### src/rtl/can_timing_pkg.sv
// rtl/can_timing_pkg.sv - shared types and defaults for the CAN time-quantum prescaler

package can_timing_pkg;

  localparam int DEF_REG_W = 16;
  localparam int DEF_DIV_W = 8;

  typedef enum logic [1:0] {
    ST_IDLE = 2'd0,
    ST_LOAD = 2'd1,
    ST_RUN  = 2'd2
  } state_t;

endpackage

### src/rtl/prescale_ctrl_tq_counter.sv
// rtl/prescale_ctrl_tq_counter.sv - quantum counter, terminal compare and registered tq_tick

module tq_counter #(
  parameter int DIV_W = 8
) (
  input  logic             clk,
  input  logic             rst,
  input  logic             count_en,
  input  logic             resync,
  input  logic [DIV_W-1:0] active,
  output logic             terminal,
  output logic             load,
  output logic             tq_tick
);

  logic [DIV_W-1:0] cnt;
  logic             at_end;

  assign at_end   = (cnt == active);
  // A resync on the terminal count still restarts the quantum but swallows its tick.
  assign terminal = count_en & at_end & ~resync;
  assign load     = count_en & (at_end | resync);

  always_ff @(posedge clk) begin
    if (rst) begin
      cnt     <= '0;
      tq_tick <= 1'b0;
    end else if (!count_en) begin
      cnt     <= '0;
      tq_tick <= 1'b0;
    end else if (load) begin
      cnt     <= '0;
      tq_tick <= terminal;
    end else begin
      cnt     <= cnt + 1'b1;
      tq_tick <= 1'b0;
    end
  end

endmodule

### src/rtl/prescale_ctrl.sv
// rtl/prescale_ctrl.sv - shadowed prescale register, enable FSM and time-quantum tick generation

module prescale_ctrl
  import can_timing_pkg::*;
#(
  parameter int REG_W = DEF_REG_W,
  parameter int DIV_W = DEF_DIV_W
) (
  input  logic             clk,
  input  logic             rst,
  input  logic             cpu,
  input  logic [REG_W-1:0] reginp,
  input  logic             enable,
  input  logic             resync,
  output logic [REG_W-1:0] regout,
  output logic             tq_tick,
  output logic             upd_pending,
  output logic             running
);

  state_t           state_q;
  state_t           state_d;
  logic [DIV_W-1:0] shadow;
  logic [DIV_W-1:0] active;
  logic             apply;
  logic             count_en;
  logic             cnt_terminal;
  logic             cnt_load;
  logic             unused_upper;

  assign unused_upper = ^reginp[REG_W-1:DIV_W];
  assign count_en     = (state_q == ST_RUN) & enable;

  tq_counter #(
    .DIV_W (DIV_W)
  ) u_tq_counter (
    .clk      (clk),
    .rst      (rst),
    .count_en (count_en),
    .resync   (resync),
    .active   (active),
    .terminal (cnt_terminal),
    .load     (cnt_load),
    .tq_tick  (tq_tick)
  );

  // apply marks the cycles where the shadow may move into the active divider:
  // any IDLE cycle, the LOAD cycle, and quantum boundaries in RUN.
  always_comb begin
    state_d = state_q;
    apply   = 1'b0;
    case (state_q)
      ST_IDLE: begin
        apply = upd_pending;
        if (enable) state_d = ST_LOAD;
      end
      ST_LOAD: begin
        apply   = 1'b1;
        state_d = ST_RUN;
      end
      ST_RUN: begin
        if (!enable) state_d = ST_IDLE;
        else         apply   = cnt_load & upd_pending;
      end
      default: state_d = ST_IDLE;
    endcase
  end

  always_ff @(posedge clk) begin
    if (rst) begin
      state_q     <= ST_IDLE;
      shadow      <= '0;
      active      <= '0;
      upd_pending <= 1'b0;
    end else begin
      state_q <= state_d;
      if (apply) active <= shadow;
      // A write coinciding with an apply lands in the shadow and stays pending.
      if (cpu) begin
        shadow      <= reginp[DIV_W-1:0];
        upd_pending <= 1'b1;
      end else if (apply) begin
        upd_pending <= 1'b0;
      end
    end
  end

  assign regout  = {{(REG_W-DIV_W){1'b0}}, shadow};
  assign running = (state_q == ST_RUN);

endmodule

### config.mk
export PLATFORM = ihp-sg13g2
export DESIGN_NAME = prescale_ctrl
export DESIGN_NICKNAME = d
export VERILOG_FILES = /design/src/rtl/can_timing_pkg.sv /design/src/rtl/prescale_ctrl_tq_counter.sv /design/src/rtl/prescale_ctrl.sv
export SDC_FILE = /design/constraint.sdc
export NUM_CORES = 1
export LEC_CHECK = 0
export ABC_CLOCK_PERIOD_IN_PS = 1500
export BUFFER_PORTS_ARGS = -buffer_cell sg13g2_buf_1
export CORE_MARGIN = 20
export CORE_UTILIZATION = 50
export CTS_BUF_LIST = sg13g2_buf_4
export DETAILED_ROUTE_END_ITERATION = 8
export MAX_ROUTING_LAYER = Metal4
export PLACE_DENSITY = 0.75
export SLEW_MARGIN = 5
export SYNTH_ARGS = -nofsm -noshare
export SYNTH_HDL_FRONTEND = slang
export SYNTH_HIERARCHICAL = 1
export SYNTH_SLANG_ARGS = --single-unit
export TNS_END_PERCENT = 20
### constraint.sdc
create_clock -name clk -period 1.5 [get_ports clk]
set_input_delay 0 -clock clk [delete_from_list [all_inputs] [get_ports clk]]
set_output_delay 0 -clock clk [all_outputs]
set_load 0.02 [all_outputs]
==> metrics, run 1 <==
DRT antenna net count=0; Crit-path slowest cell=dfrbpq_1; CP max FO=8; reg-to-reg startpoint=u_tq_counter/cnt[3]$_SDFF_PP0_; Sw Pwr=~0.23 mW; internal power=1.22 mW; max-cap violations=0; critical path type=flip-flop to flip-flop; global-route wire length before repair=6.56 mm; # clock sinks=28; CTS Buf Count=5; max incr delay on CP=0.22 ns; DRT Pass-1 Iters=4; actual slew at the worst max-slew pin=0.386 ns; layout filler cell count=244; Root Buffer=buf_4; Comb power frac=0.086; multi-input combinational cell area=around 0.001 mm²; GRT overflow=0; Worst Reg-to-Reg Cells=8; Initial Util=0.525; outcome=completed; switching portion of total power=0.157; final setup TNS=0 ns; largest net degree at the start of global routing=9; Layout area overhead=24.6%; n_taps=0; Max Buffers Root-to-Sink=2; placed cell count=196; FP Rows=18; total wire length=4.02 mm; Worst Setup SP=u_tq_counter/cnt[3]$_SDFF_PP0_; WL/cell=19.1 µm; dpl hpwl=between 3 and 4 mm; Max-slew headroom=0.846; share of layout cells above drive strength 1=0.0379; clock slew seen by the registers of the worst setup and hold paths=0.05 ns; Core ar.=~0.0048 mm²; initial antenna violation count=0; nets@finish=234; Final Util=0.654; unrepaired setup endpoints after global routing=no; max-fanout violation count=0; setup violators final=0; synth warn=4; Die X=111 µm; Mapped Cells=roughly 140; endpoints failing hold=0; worst hold margin=0.0191 ns; hold path startpoint=rst; pwr/cell area=460 mW/mm²; # IOs=40; CP arrival=~1.5 ns; Worst Hold Class=primary input to flip-flop; Required @ worst endpoint=~1.6 ns; sequential power share=0.723; Clock Skew=0.00362 ns; Fmax=slightly above 700 MHz; Clk pwr share=0.191; VDD IR max=3.22 mV; period utilisation layout=0.917; leakage power=118 nW; Slew Limit Fails=0; Die ar.=0.0123 mm²; Initial DRC Count=26; fin cells=roughly 210; Worst-Skew Late Latency=0.20 ns; die height=about 110 µm; mapped cell area=~0.0025 mm²; total global routing track utilization=0.0688; type of origin of the critical path=flip-flop; DRC violations left=0; vias in the first global route=1097; endpoint class of the critical path=flip-flop; diodes inserted=0; cells along the critical path=xnor2_1, nand4_1, nor3_2, a21o_1, nand3b_1, a21oi_2, buf_8, mux2_1; H-tree depth=2; routability congestion estimate=0.706; worst hold path depth=2; Avg Inst Size Synth=17.5 µm²; port bufs=23; CTS tree=done; vias per cell=4.91; Final Critical Period=1.38 ns; Register Area=~0.0014 mm²; via count=1036
-- worst paths after layout --
kind	to	slack (ns)
setup / recovery	active[4]$_SDFFE_PP0P_	0.12
hold / removal	upd_pending$_SDFFE_PP0P_	0.02
setup reg to reg	active[4]$_SDFFE_PP0P_	0.12
hold reg to reg	shadow[6]$_SDFFE_PP0P_	0.31
-- routing by layer --
layer	wire, µm	global-route usage
Metal5	0	-
Metal4	63	0
Metal3	1720	0.0771
Metal2	2240	0.126
-- repair_timing --
item / 4_1_cts / 5_1_grt
endpoints found under the hold margin: 9 / 0
setup buffers: 0 / 1
hold buffers: 9 / 0
gates resized for setup: 0 / 1
setup endpoints to repair: 0 / 8
-- registers in the layout (all words and copies together), names as in the netlist --
| register | cells |
|---|---|
| active | 8 |
| shadow | 8 |
| state_q | 2 |
| u_tq_counter/cnt | 8 |
| u_tq_counter/tq_tick | 1 |
| upd_pending | 1 |
-- area by class of cell --
cell class | instances | area share
Timing Repair Buffer | 42 | 0.128
Sequential cell | 28 | 0.437
Tie cell | 36 | 0.0832
Clock buffer | 5 | 0.0231
Inverter | 2 | 0.00347
Multi-Input combinational cell | 98 | 0.325
-- worst max-delay path: cells and delay by family, from the launching register on --
kind | cells | cell delay (ns)
simple gates | 3 | 0.45
buf+inv | 1 | 0.10
compound gates | 2 | 0.21
mux | 1 | 0.15
flops | 1 | 0.22
xor+xnor | 1 | 0.11
-- power groups by stage --
stage | sequential (mW) | combinational (mW) | clock [mW]
finish | 1.04 | 0.124 | 0.275
global route | 1.04 | 0.136 | 0.307
CTS | 1.04 | 0.114 | 0.284
detailed placement | 1.06 | 0.0997 | 0
global placement | 1.06 | 0.0976 | 0
floorplan | 1.06 | 0.0732 | 0
-- metrics by stage --
step / power (mW) / worst slack [ns] / area, µm²
after floorplan: 1.14 / 0.183 / 2760
after global placement: 1.15 / 0.0530 / 2890
after detailed placement: 1.16 / 0.0270 / 2890
after CTS: 1.44 / 0.00851 / 3110
after global routing: 1.49 / 0.00391 / 3140
final: 1.44 / 0.125 / 3140
-- placed cells by master, fill, tap and decap left out --
cell type	count
nor3_2	1
nor2b_1	19
dlygate4sd3_1	9
tielo	8
and2_1	4
nor2_1	12
dfrbpq_1	28
o21ai_1	1
xnor2_1	10
buf_8	1
mux2_1	8
nand3_1	3
xor2_1	5
a21oi_2	1
buf_1	32
buf_4	5
and4_1	1
nand4_1	3
inv_1	2
a21oi_1	10
nand2_1	18
nand3b_1	1
a21o_1	1
tiehi	28
Note: power is estimated with default switching activity, not from simulation.
==> inputs of run 2 (changes only) <==
--- a/config.mk
+++ b/config.mk
@@ -9,4 +9,6 @@
 export BUFFER_PORTS_ARGS = -buffer_cell sg13g2_buf_1
+export CELL_PAD_IN_SITES_DETAIL_PLACEMENT = 0
+export CELL_PAD_IN_SITES_GLOBAL_PLACEMENT = 1
 export CORE_MARGIN = 20
-export CORE_UTILIZATION = 50
+export CORE_UTILIZATION = 43
 export CTS_BUF_LIST = sg13g2_buf_4
@@ -14,3 +16,3 @@
 export MAX_ROUTING_LAYER = Metal4
-export PLACE_DENSITY = 0.75
+export PLACE_DENSITY = 0.81
 export SLEW_MARGIN = 5
--- a/constraint.sdc
+++ b/constraint.sdc
@@ -3,2 +3,2 @@
 set_output_delay 0 -clock clk [all_outputs]
-set_load 0.02 [all_outputs]
+set_load 0.01 [all_outputs]
==> run 2 against run 1 <==
Net effect:
- critical path type unchanged
- via count decreased by 5.6%
- sequential share of layout area rose by 0.23 points
- final cell count fell by 0.47%
- clock skew grew 0.0021 ns
- die area grew 10%
- non-clock buffer count down 1
==> metrics, run 2 (synthesis results as in run 1) <==
outcome=completed; Max Buffers Root-to-Sink=2; DRT antenna net count=0; CTS Buf Count=5; endpoints failing hold=0; # IOs=40; port bufs=23; DRT Pass-1 Iters=4; largest net degree at the start of global routing=9; diodes inserted=0; grt Metal2 use=0.110; GRT overflow=0; CP arrival=approximately 1.5 ns; total wire length=3.98 mm; endpoint class of the critical path=flip-flop; period utilisation layout=0.928; Die X=117 µm; n_taps=0; max-cap violations=0; CTS tree=done; Worst Reg-to-Reg Cells=8; vias per cell=4.66; GRT Metal4 Usage=0; Regs by FF count=active x8, shadow x8, u_tq_counter/cnt x8; critical path type=flip-flop to flip-flop; CP max FO=8; Initial DRC Count=29; pwr/cell area=458 mW/mm²; Worst Hold Class=primary input to flip-flop; grt Metal3 use=0.0675; Final Critical Period=between 1 and 1.5 ns; final setup TNS=0 ns; via count=roughly 980; die height=between 100 and 150 µm; Initial Util=0.459; WL/cell=19.0 µm; nets@finish=233; most frequent cells in the layout=32 x buf_1, 28 x dfrbpq_1, 28 x tiehi; clock slew seen by the registers of the worst setup and hold paths=0.05 ns; global-route wire length before repair=6.46 mm; Fmax=718 MHz; actual slew at the worst max-slew pin=between 0.3 and 0.4 ns; Die ar.=0.0136 mm²; dpl hpwl=3.15 mm; Clock Skew=0.00572 ns; DRC violations left=0; worst hold path depth=3; max-fanout violation count=0; VDD IR max=~8.4 mV; type of origin of the critical path=flip-flop; Root Buffer=buf_4; Layout area overhead=24.0%; multi-input combinational cell area=0.00102 mm²; leakage power=159 nW; layout filler cell count=roughly 310; Max-slew headroom=0.846; FP Rows=19; initial antenna violation count=0; H-tree depth=2; most common cell after layout, fill and taps aside=buf_1; # clock sinks=28; Pwr Total=1.43 mW; share of layout cells above drive strength 1=0.0381; Slew Limit Fails=0; Worst-Skew Late Latency=0.20 ns; routability congestion estimate=0.679; total global routing track utilization=0.0599; Core ar.=0.00548 mm²; GRT busiest layer=Metal2; Required @ worst endpoint=1.58 ns; Register Area=0.00137 mm²; vias in the first global route=1102; setup violators final=0
-- run 2: cell types whose count changed in the layout (fill, tap and decap cells not counted), sizes merged --
| cell | delta |
|---|---|
| dlygate4sd3 | -1 |
-- run 2: layout make-up --
type	instances	area share
Multi-Input combinational cell	98	0.327
Tie cell	36	0.0837
Inverter	2	0.00349
Timing Repair Buffer	41	0.124
Clock buffer	5	0.0232
Sequential cell	28	0.439
-- run 2: what timing repair did --
action | 4_1_cts | 5_1_grt
gates resized for setup | 0 | 1
setup endpoints to repair | 0 | 8
hold buffers | 8 | 0
hold endpoints to repair | 8 | 0
setup buffers | 0 | 1
-- run 2: layer usage --
metal,up-vias,wire [µm]
Metal5,-,0
Metal4,0,25
Metal1,576,-
Metal2,394,2240
Metal3,8,1710
-- run 2: worst max-delay path, stage by stage (launching register included) --
cell	delay, ns
dfrbpq_1	0.23
xnor2_1	0.11
nand4_1	0.20
nor3_2	0.13
a21o_1	0.10
nand3b_1	0.13
a21oi_2	0.11
buf_8	0.10
mux2_1	0.15
-- run 2: final timing paths --
path / start / end / slack (ns)
setup / recovery: u_tq_counter/cnt[2]$_SDFF_PP0_ / active[2]$_SDFFE_PP0P_ / 0.11
hold / removal: resync / u_tq_counter/tq_tick$_SDFF_PP0_ / 0.01
setup reg to reg: u_tq_counter/cnt[2]$_SDFF_PP0_ / active[2]$_SDFFE_PP0P_ / 0.11
hold reg to reg: shadow[0]$_SDFFE_PP0P_ / shadow[0]$_SDFFE_PP0P_ / 0.31
-- run 2: where the power goes --
group	internal, mW	switching (mW)	total (mW)
logic	0.0590	0.0542	0.113
registers	1.03	0.0102	1.04
clock network	0.123	0.151	0.274
-- run 2: stage by stage --
step	hold slack [ns]	utilization	area (µm²)	worst slack [ns]	std cells
after floorplan	0.104	-	2760	0.183	177
after global placement	0.170	0.530	2900	0.120	196
after detailed placement	0.172	0.530	2900	0.0874	196
after CTS	0.00288	0.567	3110	0.0658	209
after global routing	0.00160	0.570	3120	-0.00208	210
final	0.00990	0.570	3120	0.107	210
==> inputs of run 3 (changes only) <==
- ABC_CLOCK_PERIOD_IN_PS: 1500 -> 1600
- SLEW_MARGIN: 5 -> 15
- clock period: 1.5 -> 1.6 ns (I/O delays scaled with it)
==> run 3 against run 2 <==
Net effect:
- clock power is 7.3% lower
- first-iteration DRC count is 76% higher
- flip-flop and latch count stayed put
- setup slack better by 0.083 ns
- clock skew is 0.0024 ns lower
- via count is 0.61% lower
==> metrics, run 3 (synthesis results as in run 1) <==
outcome=completed; CTS tree=done; largest net degree at the start of global routing=9; Worst-Skew Late Latency=0.20 ns; Fmax=709 MHz; n_taps=0; period utilisation layout=0.881; port bufs=23; endpoint class of the critical path=flip-flop; Comb power frac=0.079; CP delay by family, top=simple AND/OR/NAND/NOR gates; global-route wire length before repair=6.36 mm; WP depth=8; vias in the first global route=1035; Clock Skew=0.00330 ns; FP Rows=19; clock slew seen by the registers of the worst setup and hold paths=0.05 ns; CP max FO=8; DRC violations left=0; reg-to-reg startpoint=u_tq_counter/cnt[4]$_SDFF_PP0_; via count=972; Max Buffers Root-to-Sink=2; switching portion of total power=0.149; R2R Path End=active[6]$_SDFFE_PP0P_; die height=roughly 120 µm; VDD IR max=between 3 and 4 mV; Initial DRC Count=51; CP arrival=1.49 ns; total global routing track utilization=0.0590; final setup TNS=0 ns; hold path startpoint=resync; Slew Limit Fails=0; routability congestion estimate=approximately 0.68; WL/cell=19.2 µm; DRT antenna net count=0; Final Util=0.564; Required @ worst endpoint=about 1.7 ns; initial antenna violation count=0; Layout area overhead=22.8%; Max-slew headroom=0.858; total wire length=3.98 mm; max incr delay on CP=0.24 ns; hold endpoint=u_tq_counter/tq_tick$_SDFF_PP0_; Crit-path slowest cell=dfrbpq_1; DRT Pass-1 Iters=4; most frequent cells in the layout=29 x buf_1, 28 x dfrbpq_1, 28 x tiehi; Sw Pwr=approximately 0.20 mW; critical path type=flip-flop to flip-flop; # resized after CTS=0; final setup margin=0.190 ns; # IOs=40; Initial Util=0.459; nets@finish=230; dpl hpwl=3.10 mm; Root Buffer=buf_4; type of origin of the critical path=flip-flop; Regs by FF count=active x8, shadow x8, u_tq_counter/cnt x8; sequential power share=0.731; GRT overflow=0; worst hold margin=between 0.01 and 0.015 ns; FF-to-FF setup slack=approximately 0.19 ns; CTS Buf Count=5; diodes inserted=0; Final Critical Period=around 1.4 ns; most common cell after layout, fill and taps aside=buf_1; unrepaired setup endpoints after global routing=no; endpoints failing hold=0; DP Worst Slack=0.118 ns; H-tree depth=2; share of layout cells above drive strength 1=0.0338; pwr/cell area=433 mW/mm²; setup violators final=0; max-fanout violation count=0; # clock sinks=28; worst hold path depth=3; actual slew at the worst max-slew pin=roughly 0.36 ns; internal power=between 1 and 1.5 mW; leakage power=163 nW; Worst Hold Class=primary input to flip-flop; cells along the critical path=xnor2_1, nand4_1, nor3_1, a21o_1, nand3b_1, a21oi_2, buf_8, mux2_1; Final Cell Area=0.00309 mm²; Clk pwr share=0.190; Die ar.=0.0136 mm²; Post-DP Area=about 0.0029 mm²; max-cap violations=0; vias per cell=roughly 4.7; Crit path buffers/inverters=1; Die X=117 µm; Core ar.=0.00548 mm²; Worst Reg-to-Reg Cells=8
==> run 3: cell count changes in the layout (fill, tap and decap cells not counted) <==
cell,previous run,this run
buf_1,32,29
nor3_1,0,1
nor3_2,1,0
==> run 3: timing repair <==
action / in CTS / in global routing
hold endpoints to repair: 8 / 0
setup endpoints to repair: 0 / 6
hold buffers: 8 / 0
setup buffers: 0 / 1
==> run 3: worst max path at each step <==
| stage | from | to | slack, ns |
|---|---|---|---|
| after floorplan | u_tq_counter/cnt[4]$_SDFF_PP0_ | active[0]$_SDFFE_PP0P_ | 0.28 |
| after global placement | u_tq_counter/cnt[4]$_SDFF_PP0_ | active[0]$_SDFFE_PP0P_ | 0.12 |
| after detailed placement | u_tq_counter/cnt[4]$_SDFF_PP0_ | active[2]$_SDFFE_PP0P_ | 0.12 |
| after CTS | u_tq_counter/cnt[4]$_SDFF_PP0_ | active[2]$_SDFFE_PP0P_ | 0.10 |
| after global routing | u_tq_counter/cnt[0]$_SDFF_PP0_ | active[2]$_SDFFE_PP0P_ | 0.10 |
| final | u_tq_counter/cnt[4]$_SDFF_PP0_ | active[6]$_SDFFE_PP0P_ | 0.19 |
==> run 3: metrics by stage <==
step,power (mW),cells
after detailed placement,1.08,193
after global placement,1.08,193
after global routing,1.39,207
after floorplan,1.06,177
final,1.34,207
after CTS,1.35,206
==> run 3: worst register-to-register path, stage delays in order, from the launching register on <==
cell and delay, ns:
dfrbpq_1 0.24, xnor2_1 0.12, nand4_1 0.18, nor3_1 0.16, a21o_1 0.11, nand3b_1 0.13, a21oi_2 0.10, buf_8 0.10
mux2_1 0.16
==> run 3: power groups by stage <==
stage	sequential [mW]	combinational [mW]	clock, mW
floorplan	0.992	0.0646	0
global placement	0.991	0.0840	0
detailed placement	0.992	0.0861	0
CTS	0.978	0.0978	0.271
global route	0.979	0.117	0.294
finish	0.979	0.106	0.254
==> run 3: per-layer routing <==
layer   GRT usage  routed length, µm  up-vias  part of all wire
Metal5          -                  0        -                 0
Metal3     0.0670               1720        6              0.43
Metal4          0                 47        0             0.012
Metal1          -                  -      569                 -
Metal2      0.107               2200      397              0.55
==> run 3: layout make-up <==
type                            instances  area (µm²)
Sequential cell                        28        1370
Multi-Input combinational cell         98        1010
Tie cell                               36         261
Inverter                                2        10.9
Timing Repair Buffer                   38         365
Clock buffer                            5        72.6
Fill cell                             292        2390
